<file path="config.mk">
export PLATFORM = ihp-sg13g2
export DESIGN_NAME = fetch_unit
export DESIGN_NICKNAME = d
export VERILOG_FILES = /design/src/rtl/fetch_pkg.sv /design/src/rtl/fetch_fifo.sv /design/src/rtl/fetch_unit.sv
export SDC_FILE = /design/constraint.sdc
export NUM_CORES = 1
export LEC_CHECK = 0
export ABC_CLOCK_PERIOD_IN_PS = 1550
export BUFFER_PORTS_ARGS = -buffer_cell sg13g2_buf_2
export CAP_MARGIN = 25
export CORE_UTILIZATION = 50
export DETAILED_ROUTE_END_ITERATION = 8
export PLACE_DENSITY = 0.69
export SETUP_SLACK_MARGIN = 0.05
export SYNTH_ARGS = -nofsm -noshare
export SYNTH_HDL_FRONTEND = slang
export SYNTH_SLANG_ARGS = --single-unit
</file>
<file path="constraint.sdc">
create_clock -name clk -period 1.55 [get_ports clk]
set_input_delay 0.31 -clock clk [delete_from_list [all_inputs] [get_ports clk]]
set_output_delay 0.31 -clock clk [all_outputs]
set_load 0.01 [all_outputs]
</file>
<file path="src/rtl/fetch_pkg.sv">
// fetch_pkg: constants and types shared by the fetch front end and the
// Controller/decode side.
//   AW            instruction address width (64-word instruction memory)
//   DW            instruction width
//   NOP_INST      word presented to decode when no instruction is valid
//                 (opcode field [18:15] = 4'b1111, no register write)
//   fetch_entry_t {pc, inst} pair held in the prefetch FIFO
package fetch_pkg;

  localparam int AW = 6;
  localparam int DW = 32;
  localparam logic [DW-1:0] NOP_INST = 32'h0007_8000;

  typedef struct packed {
    logic [AW-1:0] pc;
    logic [DW-1:0] inst;
  } fetch_entry_t;

endpackage

</file>
<file path="src/rtl/fetch_fifo.sv">
// fetch_fifo: pointer-based synchronous FIFO of fetch_entry_t.
// Ports:
//   clk, rst     clock, asynchronous active-low reset
//   push, din    write din at the tail (ignored when full)
//   pop          drop the head entry (ignored when empty)
//   flush        empty the FIFO; overrides push and pop in the same edge
//   head         current head entry (undefined when empty)
//   count        number of stored entries, 0..DEPTH
//   empty, full  status flags
module fetch_fifo
  import fetch_pkg::*;
#(
  parameter int DEPTH = 4,
  localparam int PW = $clog2(DEPTH),
  localparam int CW = $clog2(DEPTH) + 1
) (
  input  logic          clk,
  input  logic          rst,
  input  logic          push,
  input  fetch_entry_t  din,
  input  logic          pop,
  input  logic          flush,
  output fetch_entry_t  head,
  output logic [CW-1:0] count,
  output logic          empty,
  output logic          full
);

  fetch_entry_t  mem [DEPTH];
  logic [PW-1:0] wr_ptr;
  logic [PW-1:0] rd_ptr;
  logic          do_push;
  logic          do_pop;

  assign empty   = (count == '0);
  assign full    = (count == CW'(DEPTH));
  assign do_push = push & ~full;
  assign do_pop  = pop & ~empty;
  assign head    = mem[rd_ptr];

  // Pointers wrap naturally because DEPTH is a power of two.
  always_ff @(posedge clk or negedge rst) begin
    if (!rst) begin
      wr_ptr <= '0;
      rd_ptr <= '0;
      count  <= '0;
    end else if (flush) begin
      wr_ptr <= '0;
      rd_ptr <= '0;
      count  <= '0;
    end else begin
      if (do_push) wr_ptr <= wr_ptr + PW'(1);
      if (do_pop)  rd_ptr <= rd_ptr + PW'(1);
      count <= count + CW'(do_push) - CW'(do_pop);
    end
  end

  // Storage needs no reset: entries are only observed behind count.
  always_ff @(posedge clk) begin
    if (do_push && !flush) mem[wr_ptr] <= din;
  end

endmodule

</file>
<file path="src/rtl/fetch_unit.sv">
// fetch_unit: instruction fetch front end.
// Owns the fetch PC, issues reads to a 1-cycle-latency synchronous
// instruction memory, buffers returned words in a prefetch FIFO and hands
// them to decode over valid/ready. A redirect flushes buffered and
// in-flight words and restarts fetch at redirect_pc.
// Ports:
//   clk, rst        clock, asynchronous active-low reset
//   fetch_en        allow new reads (buffered words drain regardless)
//   imem_en         read strobe; imem_addr is always the fetch PC
//   imem_rdata      read data, valid the cycle after imem_en was sampled
//   redirect_valid  one-cycle pulse loading redirect_pc as the fetch PC
//   inst_valid      head entry available on inst_data / inst_pc
//   inst_ready      decode accepts the head when inst_valid & inst_ready
//   inst_data       head word, NOP_INST when not valid
//   inst_pc         head address, 0 when not valid
//   fifo_count      buffered entry count (debug)
module fetch_unit
  import fetch_pkg::*;
#(
  parameter int DEPTH = 4,
  localparam int CW = $clog2(DEPTH) + 1
) (
  input  logic          clk,
  input  logic          rst,
  input  logic          fetch_en,
  output logic          imem_en,
  output logic [AW-1:0] imem_addr,
  input  logic [DW-1:0] imem_rdata,
  input  logic          redirect_valid,
  input  logic [AW-1:0] redirect_pc,
  output logic          inst_valid,
  input  logic          inst_ready,
  output logic [DW-1:0] inst_data,
  output logic [AW-1:0] inst_pc,
  output logic [CW-1:0] fifo_count
);

  logic [AW-1:0] pc;
  logic [AW-1:0] issued_pc;
  logic          inflight;
  logic [CW:0]   credit_used;
  logic          fifo_push;
  logic          fifo_pop;
  logic          fifo_empty;
  logic          fifo_full;
  fetch_entry_t  fifo_din;
  fetch_entry_t  fifo_head;

  // Reserve a slot for the word already in flight; a pop in the same
  // cycle is not credited, so the FIFO can never overflow.
  assign credit_used = {1'b0, fifo_count} + {{CW{1'b0}}, inflight};

  // Gated by rst so no read strobe escapes while reset is held.
  assign imem_en = rst & fetch_en & ~redirect_valid & ~fifo_full
                 & (credit_used < (CW+1)'(DEPTH));

  assign imem_addr = pc;

  always_ff @(posedge clk or negedge rst) begin
    if (!rst) begin
      pc        <= '0;
      issued_pc <= '0;
      inflight  <= 1'b0;
    end else begin
      inflight <= imem_en;
      if (imem_en) issued_pc <= pc;
      if (redirect_valid) pc <= redirect_pc;
      else if (imem_en)   pc <= pc + AW'(1);
    end
  end

  // A redirect discards the returning word and wins over a pop.
  assign fifo_push     = inflight & ~redirect_valid;
  assign fifo_pop      = inst_valid & inst_ready & ~redirect_valid;
  assign fifo_din.pc   = issued_pc;
  assign fifo_din.inst = imem_rdata;

  fetch_fifo #(.DEPTH(DEPTH)) u_fifo (
    .clk   (clk),
    .rst   (rst),
    .push  (fifo_push),
    .din   (fifo_din),
    .pop   (fifo_pop),
    .flush (redirect_valid),
    .head  (fifo_head),
    .count (fifo_count),
    .empty (fifo_empty),
    .full  (fifo_full)
  );

  assign inst_valid = ~fifo_empty;
  assign inst_data  = inst_valid ? fifo_head.inst : NOP_INST;
  assign inst_pc    = inst_valid ? fifo_head.pc   : '0;

endmodule

</file>
==> metrics.md, run 1 <==
| Metric | Value |
|---|---|
| Largest net degree at the start of global routing | 17 |
| Unrepaired setup endpoints after global routing | true |
| Req. time, crit path | 1.24 ns |
| Fin util | around 66% |
| Critical Path AT | 1.19 ns |
| Routed WL per cell | 28.08 µm |
| Critical path class | reg -> out |
| Reg clk slew, reported paths | 0.03 ns |
| Overflow after GRT | 0 |
| Hold Path Class | in -> reg |
| Leakage power | 761.4 nW |
| Actual slew at the worst max-slew pin | 0.2977 ns |
| Ports | 92 |
| DRT iter0 DRCs | between 150 and 200 |
| Final Max Tran Viols | 0 |
| Register area share after synthesis | 57.98% |
| Die Width | 205.5 µm |
| ANT cells | 0 |
| Clk buf depth | 3 |
| Post-Syn Instances | 527 |
| DR WL Metal3 | 10,580 µm |
| Vias | just under 5,000 |
| Mean Syn Cell Area | approximately 28 µm² |
| Syn Std Cell Area | ~15,000 µm² |
| Pins over their fanout limit | 1 |
| Grt Metal3 use | about 12% |
| Total power per unit cell area | 679.7 nW/µm² |
| Final setup TNS | 0 ns |
| Design area | 18,530 µm² |
| Crit-path max FO | 4 |
| Std-Cell Rows | 44 |
| Max VDD drop | 11.76 mV |
| Inserted Clock Buffers | 49 |
| Endpoints failing hold | 0 |
| Initial antenna violation count | 0 |
| Gpl congestion | 0.4823 |
| Setup Skew | between 0.005 and 0.006 ns |
| Multi-input logic area | 5374 µm² |
| Drt pass-1 iters | 4 |
| Share of cells above drive strength 1 | 22.29% |
| Post-route ant nets | 0 |
| Setup Viol. Count Final | 0 |
| Final worst path period share | 96.67% |
| Commonest non-fill, non-tap cell in the layout | dfrbpq_1 |
| GR peak layer | Metal2 |
| Register area | between 8000 and 9000 µm² |
| Depth of the CTS H-tree | 5 |
| Via/cell ratio | 5.606 |
| Global-route wire length before repair | 38,250 µm |
| Metal2 Routed Length | about 13,000 µm |
| CP Capture Type | output port |
| Layout Nets | between 900 and 1,000 |
| Synth warn | 1 |
| Max-Cap Viols | 0 |
| Relative slew slack | 88.13% |
| Root Buffer Master | buf_8 |
| Skew-Pair Late Insertion Delay | around 0.37 ns |
| Port Buffers | 91 |
| Remaining DRCs | 0 |
| Number of global-route vias before repair | 5,466 |
| GRT Metal4 Usage | 0.1160% |
| CTS Hold Buffers Added | 0 |
| Metal2 global-route usage | 20.51% |
| Final WL | between 20,000 and 25,000 µm |
| Initial Utilization | between 50 and 60% |
| Distinct cell type count of the synthesized netlist | 35 |
| Die height | 205.5 µm |
| TritonCTS clock tree | done |
| Failing checks | fanout limit |
| Fmax achieved | 667.4 MHz |
| #FFs+latches synth | ~170 |
| Most frequent cells in the layout | dfrbpq_1, mux2_1, tiehi, buf_2, buf_8 |
| Core Box Area | 28,260 µm² |
| Area after DPL | ~16,000 µm² |
| Total Routing Usage GR | 7.989% |
| Status | finished with violations |
| Clock sink count | between 150 and 200 |
| Min cycle time layout | around 1.5 ns |
| Tap cells | 0 |
| Die ar. | 42,230 µm² |
| Tot Pwr | 0.01259 W |
| Wire length on Metal4 | 535 µm |
| DP HPWL | 18,070 µm |
| Startpoint types | flip-flop |
| Filler cell count | 1,262 |
| Area delta synth->final | 27.50% |
| WHS | between 0.1 and 0.15 ns |
==> path summary, 6_finish.rpt <==
path                                  start                 to  slack (ns)  cells after the start
setup reg to reg            u_fifo.count[1]  u_fifo.mem[2][27]        0.17                      8
setup / recovery            u_fifo.count[0]         inst_pc[1]        0.05                      6
hold / removal               redirect_pc[0]       imem_addr[0]        0.10                      3
hold reg to reg            u_fifo.mem[2][3]   u_fifo.mem[2][3]        0.32                      1
max in group asynchronous               rst   u_fifo.rd_ptr[0]        0.93                      3
min in group asynchronous               rst   u_fifo.wr_ptr[1]        0.34                      2
==> sequential cells by signal, indices dropped and copies added (netlist names) <==
| register | cells |
|---|---|
| u_fifo.mem | 152 |
| imem_addr | 6 |
| issued_pc | 6 |
| u_fifo.count | 3 |
| u_fifo.rd_ptr | 2 |
| u_fifo.wr_ptr | 2 |
| inflight | 1 |
==> synthesized netlist by cell type (all sizes together) <==
cell type	count	area share [%]
a21o	2	0.17
a21oi	3	0.22
a22oi	4	0.30
and2	39	2.4
and3	2	0.17
buf	40	4.6
dfrbpq	172	58
inv	10	0.42
mux2	158	20
mux4	38	10
nand2	7	0.35
nand2b	1	0.062
nand3	5	0.31
nand3b	1	0.087
nand4	2	0.15
nor2	10	0.52
nor2b	2	0.12
nor3	4	0.30
nor4	2	0.22
o21ai	12	0.75
or2	4	0.25
or4	1	0.10
tiehi	1	0.050
xnor2	2	0.20
xor2	5	0.50
==> cells by family (layout without fill, tap and decap cells) <==
logic type | Yosys count | in the layout | share of synthesized area [%]
XOR/XNOR | 7 | 7 | 0.6991
flip-flops | 172 | 172 | 57.98
multiplexers | 196 | 196 | 29.69
AO/OA/AOI/OAI | 21 | 21 | 1.447
AND/OR/NAND/NOR | 80 | 80 | 5.094
other | 1 | 152 | 0.04994
buffers and inverters | 50 | 247 | 5.044
==> layout make-up <==
class	count	share of cell area, %
Sequential cell	172	45.52
Multi-Input combinational cell	304	29.00
Timing Repair Buffer	176	10.72
Clock buffer	49	8.117
Tie cell	152	5.953
Clock inverter	12	0.3525
Inverter	10	0.3329
==> through the flow <==
| stage | worst slack [ns] | cells |
|---|---|---|
| after floorplan | 0.4218 | 678 |
| after detailed placement | 0.1846 | 785 |
| after global routing | -0.03550 | 875 |
| after global placement | 0.2199 | 785 |
| after CTS | 0.02374 | 863 |
| final | 0.05156 | 875 |
==> routing by layer <==
metal | part of all wire (%) | vias up
Metal3 | 43 | 61
Metal1 | - | 2618
Metal2 | 55 | 2226
Metal4 | 2.2 | 0
Metal5 | 0 | -
==> critical path, stage by stage, from the launching register on <==
cell	delay [ns]
dfrbpq_2	0.19
nor3_2	0.18
inv_4	0.09
buf_2	0.10
buf_8	0.08
and2_2	0.10
buf_8	0.08
==> power breakdown <==
group,total [W],switching [W],internal [W]
logic,0.00121,0.000426,0.000780
registers,0.00688,0.000203,0.00668
clock network,0.00450,0.00142,0.00308
==> timing repair <==
action / in CTS / in global routing
setup buffers: 18 / 13
setup endpoints to repair: 40 / 41
gates cloned: 0 / 0
resized for setup: 40 / 22
pin swaps: 7 / 20
(Power assumes the default switching activity.)
==> inputs of run 2 (changes only) <==
--- a/config.mk
+++ b/config.mk
@@ -5,9 +5,11 @@
 export SDC_FILE = /design/constraint.sdc
 export NUM_CORES = 1
 export LEC_CHECK = 0
+export ABC_AREA = 1
 export ABC_CLOCK_PERIOD_IN_PS = 1550
 export BUFFER_PORTS_ARGS = -buffer_cell sg13g2_buf_2
 export CAP_MARGIN = 25
+export CORE_ASPECT_RATIO = 1.1
 export CORE_UTILIZATION = 50
 export DETAILED_ROUTE_END_ITERATION = 8
 export PLACE_DENSITY = 0.69
==> run 2 against run 1 <==
Net effect: fmax shrank 2.0%; clock-buffer cell count is the same; largest power group unchanged; synthesized cell count up 78%; highest routed layer unchanged; sequential cell count unchanged; clock skew is essentially flat; clock power is 1% higher; the run still ends with fanout limit unresolved; utilization grew 3.0 points; register-to-register slack better by 0.03 ns; synthesized area rose by 3.2%; hold slack gained 0.016 ns; sequential power is 5.1% higher; die area grew 2.7%.
==> metrics.md, run 2 <==
| Metric | Value |
|---|---|
| Top cell type's share of synthesized area | 56.18% (-1.8 points) |
| Root Buffer Master | buf_8 |
| Critical Path AT | 1.22 ns (+0.03 ns) |
| Clock sink count | 172 (unchanged) |
| Std-Cell Rows | 47 (+6.8%) |
| Metal2 global-route usage | 20.53% (+0.024 points) |
| Grt Metal3 use | 14.21% (+2.0 points) |
| Crit-path max FO | 7 (+3) |
| Layout Nets | 1,338 (+47%) |
| CTS Hold Buffers Added | 0 (unchanged) |
| Post-route ant nets | 0 (unchanged) |
| Leakage power | 721.2 nW (-5.3%) |
| Die height | 216.7 µm (+5.4%) |
| Die Width | 200.1 µm (-2.6%) |
| Commonest cells post-synth | o21ai_1, dfrbpq_1, nand2_1 |
| Final Max Tran Viols | 0 (unchanged) |
| Largest net degree at the start of global routing | 17 (unchanged) |
| Actual slew at the worst max-slew pin | 0.2364 ns (-0.06130 ns) |
| GR peak layer | Metal2 |
| Clk buf depth | 3 (unchanged) |
| Most numerous cell in the Yosys netlist | o21ai_1 |
| Max reg flops | 152 (unchanged) |
| Setup Skew | 0.004970 ns (-0.0002696 ns) |
| Reg clk slew, reported paths | 0.03 ns (about the same) |
| #FFs+latches synth | 172 (unchanged) |
| Final worst path period share | 98.60% (+1.9 points) |
| CP Capture Type | output port |
| Distinct cell type count of the synthesized netlist | 25 (-29%) |
| Synth warn | 1 (unchanged) |
| Die ar. | 43,360 µm² (+2.7%) |
| Mean Syn Cell Area | 16.01 µm² (-42%) |
| Skew-Pair Late Insertion Delay | 0.37 ns (about the same) |
| Wire length on Metal4 | 254 µm (-53%) |
| Vias | 6,904 (+41%) |
| Synth area leader | dfrbpq_1 |
| Gpl congestion | 0.5124 (+6.2%) |
| Tap cells | 0 (unchanged) |
| Startpoint types | flip-flop |
| Status | finished with violations |
| Final setup margin | 0.02175 ns (-0.02981 ns) |
| Min-Delay Path Depth | 3 (unchanged) |
| Relative slew slack | 90.57% (+2.4 points) |
| Inserted Clock Buffers | 49 (unchanged) |
| Main synth FF type | dfrbpq_1 |
| Initial Utilization | 51.28% (-0.14 points) |
| Max VDD drop | 21.48 mV (+83%) |
| Ports | 92 (unchanged) |
| Final WL | 28,540 µm (+16%) |
| Via/cell ratio | 5.290 (-5.6%) |
| Design area | 20,070 µm² (+8.3%) |
| Pre-CTS setup slack | 0.07799 ns (-0.1066 ns) |
| Most frequent cells in the layout | o21ai_1, nand2_1, dfrbpq_1, tiehi, buf_2 |
| DP HPWL | 20,130 µm (+11%) |
| Port Buffers | 91 (unchanged) |
| Critical path class | reg -> out |
| Share of cells above drive strength 1 | 20.00% (-2.3 points) |
| R2R depth | 8 (unchanged) |
| Syn Std Cell Area | 15,000 µm² (+3.2%) |
| Req. time, crit path | 1.24 ns (about the same) |
| Drt pass-1 iters | 4 (unchanged) |
| Register area share after synthesis | 56.18% (-1.8 points) |
| Ranking of synthesized cells by area | dfrbpq_1, o21ai_1, nand2_1 |
| Post-Syn Instances | 937 (+78%) |
| Max-Cap Viols | 0 (unchanged) |
| WHS | 0.1187 ns (+0.01622 ns) |
| Pins over their fanout limit | 1 (unchanged) |
| ANT cells | 0 (unchanged) |
| Endpoints failing hold | 0 (unchanged) |
| Commonest non-fill, non-tap cell in the layout | o21ai_1 |
| Setup Viol. Count Final | 0 (unchanged) |
| Min cycle time layout | 1.528 ns (+0.02981 ns) |
| DRT iter0 DRCs | 297 (+78%) |
| DR WL Metal3 | 12,550 µm (+19%) |
| Fmax achieved | 654.3 MHz (-2.0%) |
| Fin util | 68.61% (+3.0 points) |
| Unrepaired setup endpoints after global routing | true |
| Remaining DRCs | 0 (unchanged) |
| TritonCTS clock tree | done |
| Final setup TNS | 0 ns (unchanged) |
| Initial antenna violation count | 0 (unchanged) |
| Most flop-heavy register | u_fifo.mem |
| Area delta synth->final | 33.79% |
| Number of global-route vias before repair | 7,115 (+30%) |
| Depth of the CTS H-tree | 5 (unchanged) |
| GRT Metal4 Usage | 0% (-0.12 points) |
| Global-route wire length before repair | 44,090 µm (+15%) |
| Core Box Area | 29,250 µm² (+3.5%) |
| Total Routing Usage GR | 8.562% (+0.57 points) |
| Metal2 Routed Length | 15,740 µm (+17%) |
| Failing checks | fanout limit |
| Hold Path Class | in -> reg |
| Routed WL per cell | 21.87 µm (-22%) |
| Total power per unit cell area | 711.0 nW/µm² (+4.6%) |
| Area after DPL | 17,060 µm² (+4.7%) |
| Filler cell count | 1,404 (+11%) |
| Overflow after GRT | 0 (unchanged) |
==> run 2: cell count changes after synthesis, moves of 38 or more <==
cell      previous run  this run
nand2b_1             1        69
nand2_1              7       172
mux2_1             158         0
a21oi_1              2        84
nand3_1              5        43
and2_1              39         0
mux4_1              38         0
inv_1                8        88
o21ai_1             12       207
==> run 2: power by group <==
group | switching [W] | total [W] | internal (W)
Combinational | 0.00121 | 0.00249 | 0.00128
Clock | 0.00146 | 0.00455 | 0.00308
Sequential | 0.000234 | 0.00723 | 0.00700
Total | 0.00291 | 0.0143 | 0.0114
==> run 2: cells by family after synthesis <==
| family | synth area share, % |
|---|---|
| buf+inv | 8.939 |
| other cells | 0.04839 |
| xor+xnor | 0.5806 |
| simple gates | 16.03 |
| compound gates | 18.23 |
| flops | 56.18 |
==> run 2: worst paths after layout <==
check	startpoint	to	slack, ns
worst max register to register	u_fifo.count[2]	u_fifo.mem[3][14]	0.20
worst min-delay path	redirect_pc[0]	imem_addr[0]	0.12
max in group asynchronous	rst	u_fifo.wr_ptr[1]	0.82
worst min register to register	u_fifo.mem[1][8]	u_fifo.mem[1][8]	0.28
worst max-delay path	u_fifo.rd_ptr[1]	inst_data[17]	0.02
min in group asynchronous	rst	imem_addr[1]	0.18
==> run 2: repair_timing <==
| item | CTS | global route |
|---|---|---|
| resized for setup | 83 | 83 |
| setup endpoints to repair | 38 | 38 |
| pin swaps | 21 | 36 |
| setup buffers | 9 | 10 |
==> run 2: final cells by class <==
cell class	count	area [µm²]	area share, %
clock buffer	49	1504	7.495
sequential	172	8433	42.03
timing repair buffer	222	2972	14.81
clock inverter	12	65.32	0.3255
tie	152	1103	5.497
multi-input combinational	604	5441	27.12
inverter	94	547.9	2.731
==> run 2: per-layer routing <==
metal   part of all wire, %  up-vias
Metal3                   44       54
Metal4                 0.89        0
Metal5                    0        -
Metal1                    -     3795
Metal2                   55     3055
==> run 2: per-stage QoR <==
step / instances / total power [W]
after global placement: 1225 / 0.009128
after detailed placement: 1225 / 0.009168
after global routing: 1305 / 0.01479
after CTS: 1295 / 0.01397
final: 1305 / 0.01427
after floorplan: 1088 / 0.008433
==> run 2: worst max-delay path, stage by stage, from the launching register on <==
cell and delay, ns:
dfrbpq_2 0.19, inv_4 0.04, buf_16 0.08, buf_16 0.07, o21ai_1 0.14, a21oi_2 0.06
o21ai_1 0.14, buf_2 0.12
==> inputs of run 3 (changes only) <==
--- a/config.mk
+++ b/config.mk
@@ -5,15 +5,16 @@
 export SDC_FILE = /design/constraint.sdc
 export NUM_CORES = 1
 export LEC_CHECK = 0
-export ABC_AREA = 1
+export ABC_AREA = 0
 export ABC_CLOCK_PERIOD_IN_PS = 1550
-export BUFFER_PORTS_ARGS = -buffer_cell sg13g2_buf_2
 export CAP_MARGIN = 25
 export CORE_ASPECT_RATIO = 1.1
 export CORE_UTILIZATION = 50
 export DETAILED_ROUTE_END_ITERATION = 8
-export PLACE_DENSITY = 0.69
+export DONT_BUFFER_PORTS = 1
+export PLACE_DENSITY = 0.65
 export SETUP_SLACK_MARGIN = 0.05
+export SLEW_MARGIN = 10
 export SYNTH_ARGS = -nofsm -noshare
 export SYNTH_HDL_FRONTEND = slang
 export SYNTH_SLANG_ARGS = --single-unit
==> run 3 against run 2 <==
Net effect: the flow still finishes with violations (fanout limit); non-clock buffer count shrank 157; combinational power shrank 61%; hold slack lost 0.083 ns; critical path depth shrank 2; largest cell class unchanged; critical path type unchanged; largest power group unchanged; total power shrank 13%; routed wire length shrank 16%; global-route usage shrank 0.82 points.
==> metrics.md, run 3 (synthesized netlist as in run 1, its figures left out) <==
| Metric | Value |
|---|---|
| Status | finished with violations |
| Failing checks | fanout limit |
| Req. time, crit path | 1.24 ns (about the same) |
| Gpl congestion | 0.4782 (-6.7%) |
| Max VDD drop | 5.761 mV (-73%) |
| Depth of the CTS H-tree | 5 (unchanged) |
| Clk buf depth | 3 (unchanged) |
| Reg clk slew, reported paths | 0.03 ns (about the same) |
| Ports | 92 (unchanged) |
| Unrepaired setup endpoints after global routing | true |
| Post-route ant nets | 0 (unchanged) |
| Actual slew at the worst max-slew pin | 0.2437 ns (+0.007318 ns) |
| DP HPWL | 17,810 µm (-12%) |
| Largest net degree at the start of global routing | 22 (+5) |
| Die Width | 197.6 µm (-1.3%) |
| CP delay by family, top | simple AND/OR/NAND/NOR gates |
| Area after DPL | 15,510 µm² (-9.1%) |
| Worst Setup SP | u_fifo.count[2] |
| Setup Skew | 0.005344 ns (+0.0003744 ns) |
| Port Buffers | 0 (-100%) |
| Critical path class | reg -> out |
| Buf+Inv Stages, Crit Path | 3 (-1) |
| Hold Path Class | in -> async |
| Remaining DRCs | 0 (unchanged) |
| Share of cells above drive strength 1 | 14.14% (-5.9 points) |
| Root Buffer Master | buf_8 |
| Die ar. | 42,240 µm² (-2.6%) |
| Area delta synth->final | 19.39% |
| Fin util | 61.51% (-7.1 points) |
| Initial antenna violation count | 0 (unchanged) |
| Overflow after GRT | 0 (unchanged) |
| CP Capture Type | output port |
| Leakage power | 806.7 nW (+12%) |
| Total Routing Usage GR | 7.745% (-0.82 points) |
| Vias | 4,529 (-34%) |
| Max reg flops | 152 (unchanged) |
| Most frequent cells in the layout | dfrbpq_1, mux2_1, tiehi, buf_8, mux4_1 |
| Min cycle time layout | 1.429 ns (-0.09938 ns) |
| Final setup TNS | 0 ns (unchanged) |
| Global-route wire length before repair | 36,730 µm (-17%) |
| Drt pass-1 iters | 4 (unchanged) |
| Std-Cell Rows | 46 (-2.1%) |
| Commonest non-fill, non-tap cell in the layout | dfrbpq_1 |
| Fmax achieved | 699.9 MHz (+7.0%) |
| Total power per unit cell area | 713.3 nW/µm² (+0.33%) |
| Most flop-heavy register | u_fifo.mem |
| Crit-path max FO | 8 (+1) |
| Critical Path AT | 1.12 ns (-0.10 ns) |
| Final WL | 24,050 µm (-16%) |
| R2R depth | 6 (-2) |
| Worst r2r src | u_fifo.count[0] |
| Via/cell ratio | 5.928 (+12%) |
| Cell at the slowest stage of the critical path | dfrbpq_2 |
| Inserted Clock Buffers | 49 (unchanged) |
| DRT iter0 DRCs | 124 (-58%) |
| Reg2reg setup slack | 0.28 ns (+0.08 ns) |
| Layout Nets | 797 (-40%) |
| Die height | 213.8 µm (-1.3%) |
| Routed WL per cell | 31.48 µm (+44%) |
| Relative slew slack | 90.28% (-0.29 points) |
| Initial Utilization | 51.52% (+0.24 points) |
| Skew-Pair Late Insertion Delay | 0.37 ns (about the same) |
| Critical Path End | inst_data[26] |
| Design area | 17,350 µm² (-14%) |
| Crit-path cells | nor3_2 -> inv_4 -> buf_8 -> buf_4 -> and2_2 |
| CP Depth | 5 (-2) |
| Number of global-route vias before repair | 4,986 (-30%) |
| Startpoint types | flip-flop |
| ANT cells | 0 (unchanged) |
| Final worst path period share | 92.19% (-6.4 points) |
| CP max stage delay | 0.23 ns (+0.04 ns) |
| Tap cells | 0 (unchanged) |
| Endpoints failing hold | 0 (unchanged) |
| Core Box Area | 28,210 µm² (-3.6%) |
| Max-Cap Viols | 0 (unchanged) |
| Worst reg2reg endpoint | u_fifo.mem[2][37] |
| Clock sink count | 172 (unchanged) |
| Setup Viol. Count Final | 0 (unchanged) |
| TritonCTS clock tree | done |
| Final Max Tran Viols | 0 (unchanged) |
| Pins over their fanout limit | 1 (unchanged) |
-- run 3: cell count changes in the layout (fill, tap and decap cells not counted), sizes merged, moves of 3 or more --
cell,previous run,this run
and2,0,39
or2,0,4
o21ai,207,12
dlygate4sd3,0,3
a21oi,84,3
inv,106,22
mux4,0,38
nand2b,69,1
mux2,0,158
nor2,5,10
nand2,174,7
nand3,43,5
buf,271,111
-- run 3: layer usage --
layer,global-route usage [%],vias up,wire [µm]
Metal5,0,-,0
Metal2,20.38,2083,13530
Metal3,11.57,53,10110
Metal4,0,0,409
Metal1,-,2393,-
-- run 3: final cells by class --
class,instances,area [µm²]
tie,152,1103
multi-input combinational,304,5394
timing repair buffer,65,791.1
fill,1347,10860
sequential,172,8432
clock inverter,12,65.32
inverter,10,61.69
clock buffer,49,1504
-- run 3: worst min path at each step --
stage | end | depth (start not counted) | start | slack, ns
finish | imem_addr[4] | 0 | rst | 0.04
global route | imem_addr[4] | 0 | rst | 0.007
CTS | imem_addr[1] | 1 | redirect_valid | 0.007
detailed placement | u_fifo.mem[0][24] | 1 | u_fifo.mem[0][24] | 0.31
global placement | u_fifo.mem[2][21] | 1 | u_fifo.mem[2][21] | 0.31
floorplan | issued_pc[3] | 2 | issued_pc[3] | 0.29
-- run 3: what timing repair did --
item / CTS / global route
endpoints found under the hold margin: 5 / 1
endpoints found under the setup margin: 38 / 34
resized for setup: 23 / 17
hold buffers: 2 / 1
setup buffers: 7 / 3
pin swaps: 3 / 1
-- run 3: metrics by stage --
stage	std cells	hold WS [ns]	worst slack, ns	power, W
final	764	0.03534	0.1211	0.01238
after global routing	764	0.007307	0.01350	0.01277
after CTS	760	0.007184	0.05697	0.01243
after detailed placement	692	0.3094	0.2298	0.007864
after global placement	692	0.3075	0.2635	0.007830
after floorplan	678	0.2917	0.4218	0.007653
-- run 3: power breakdown --
group | internal (W) | switching, W
registers | 0.00668 | 0.000209
logic | 0.000630 | 0.000338
clock network | 0.00308 | 0.00144
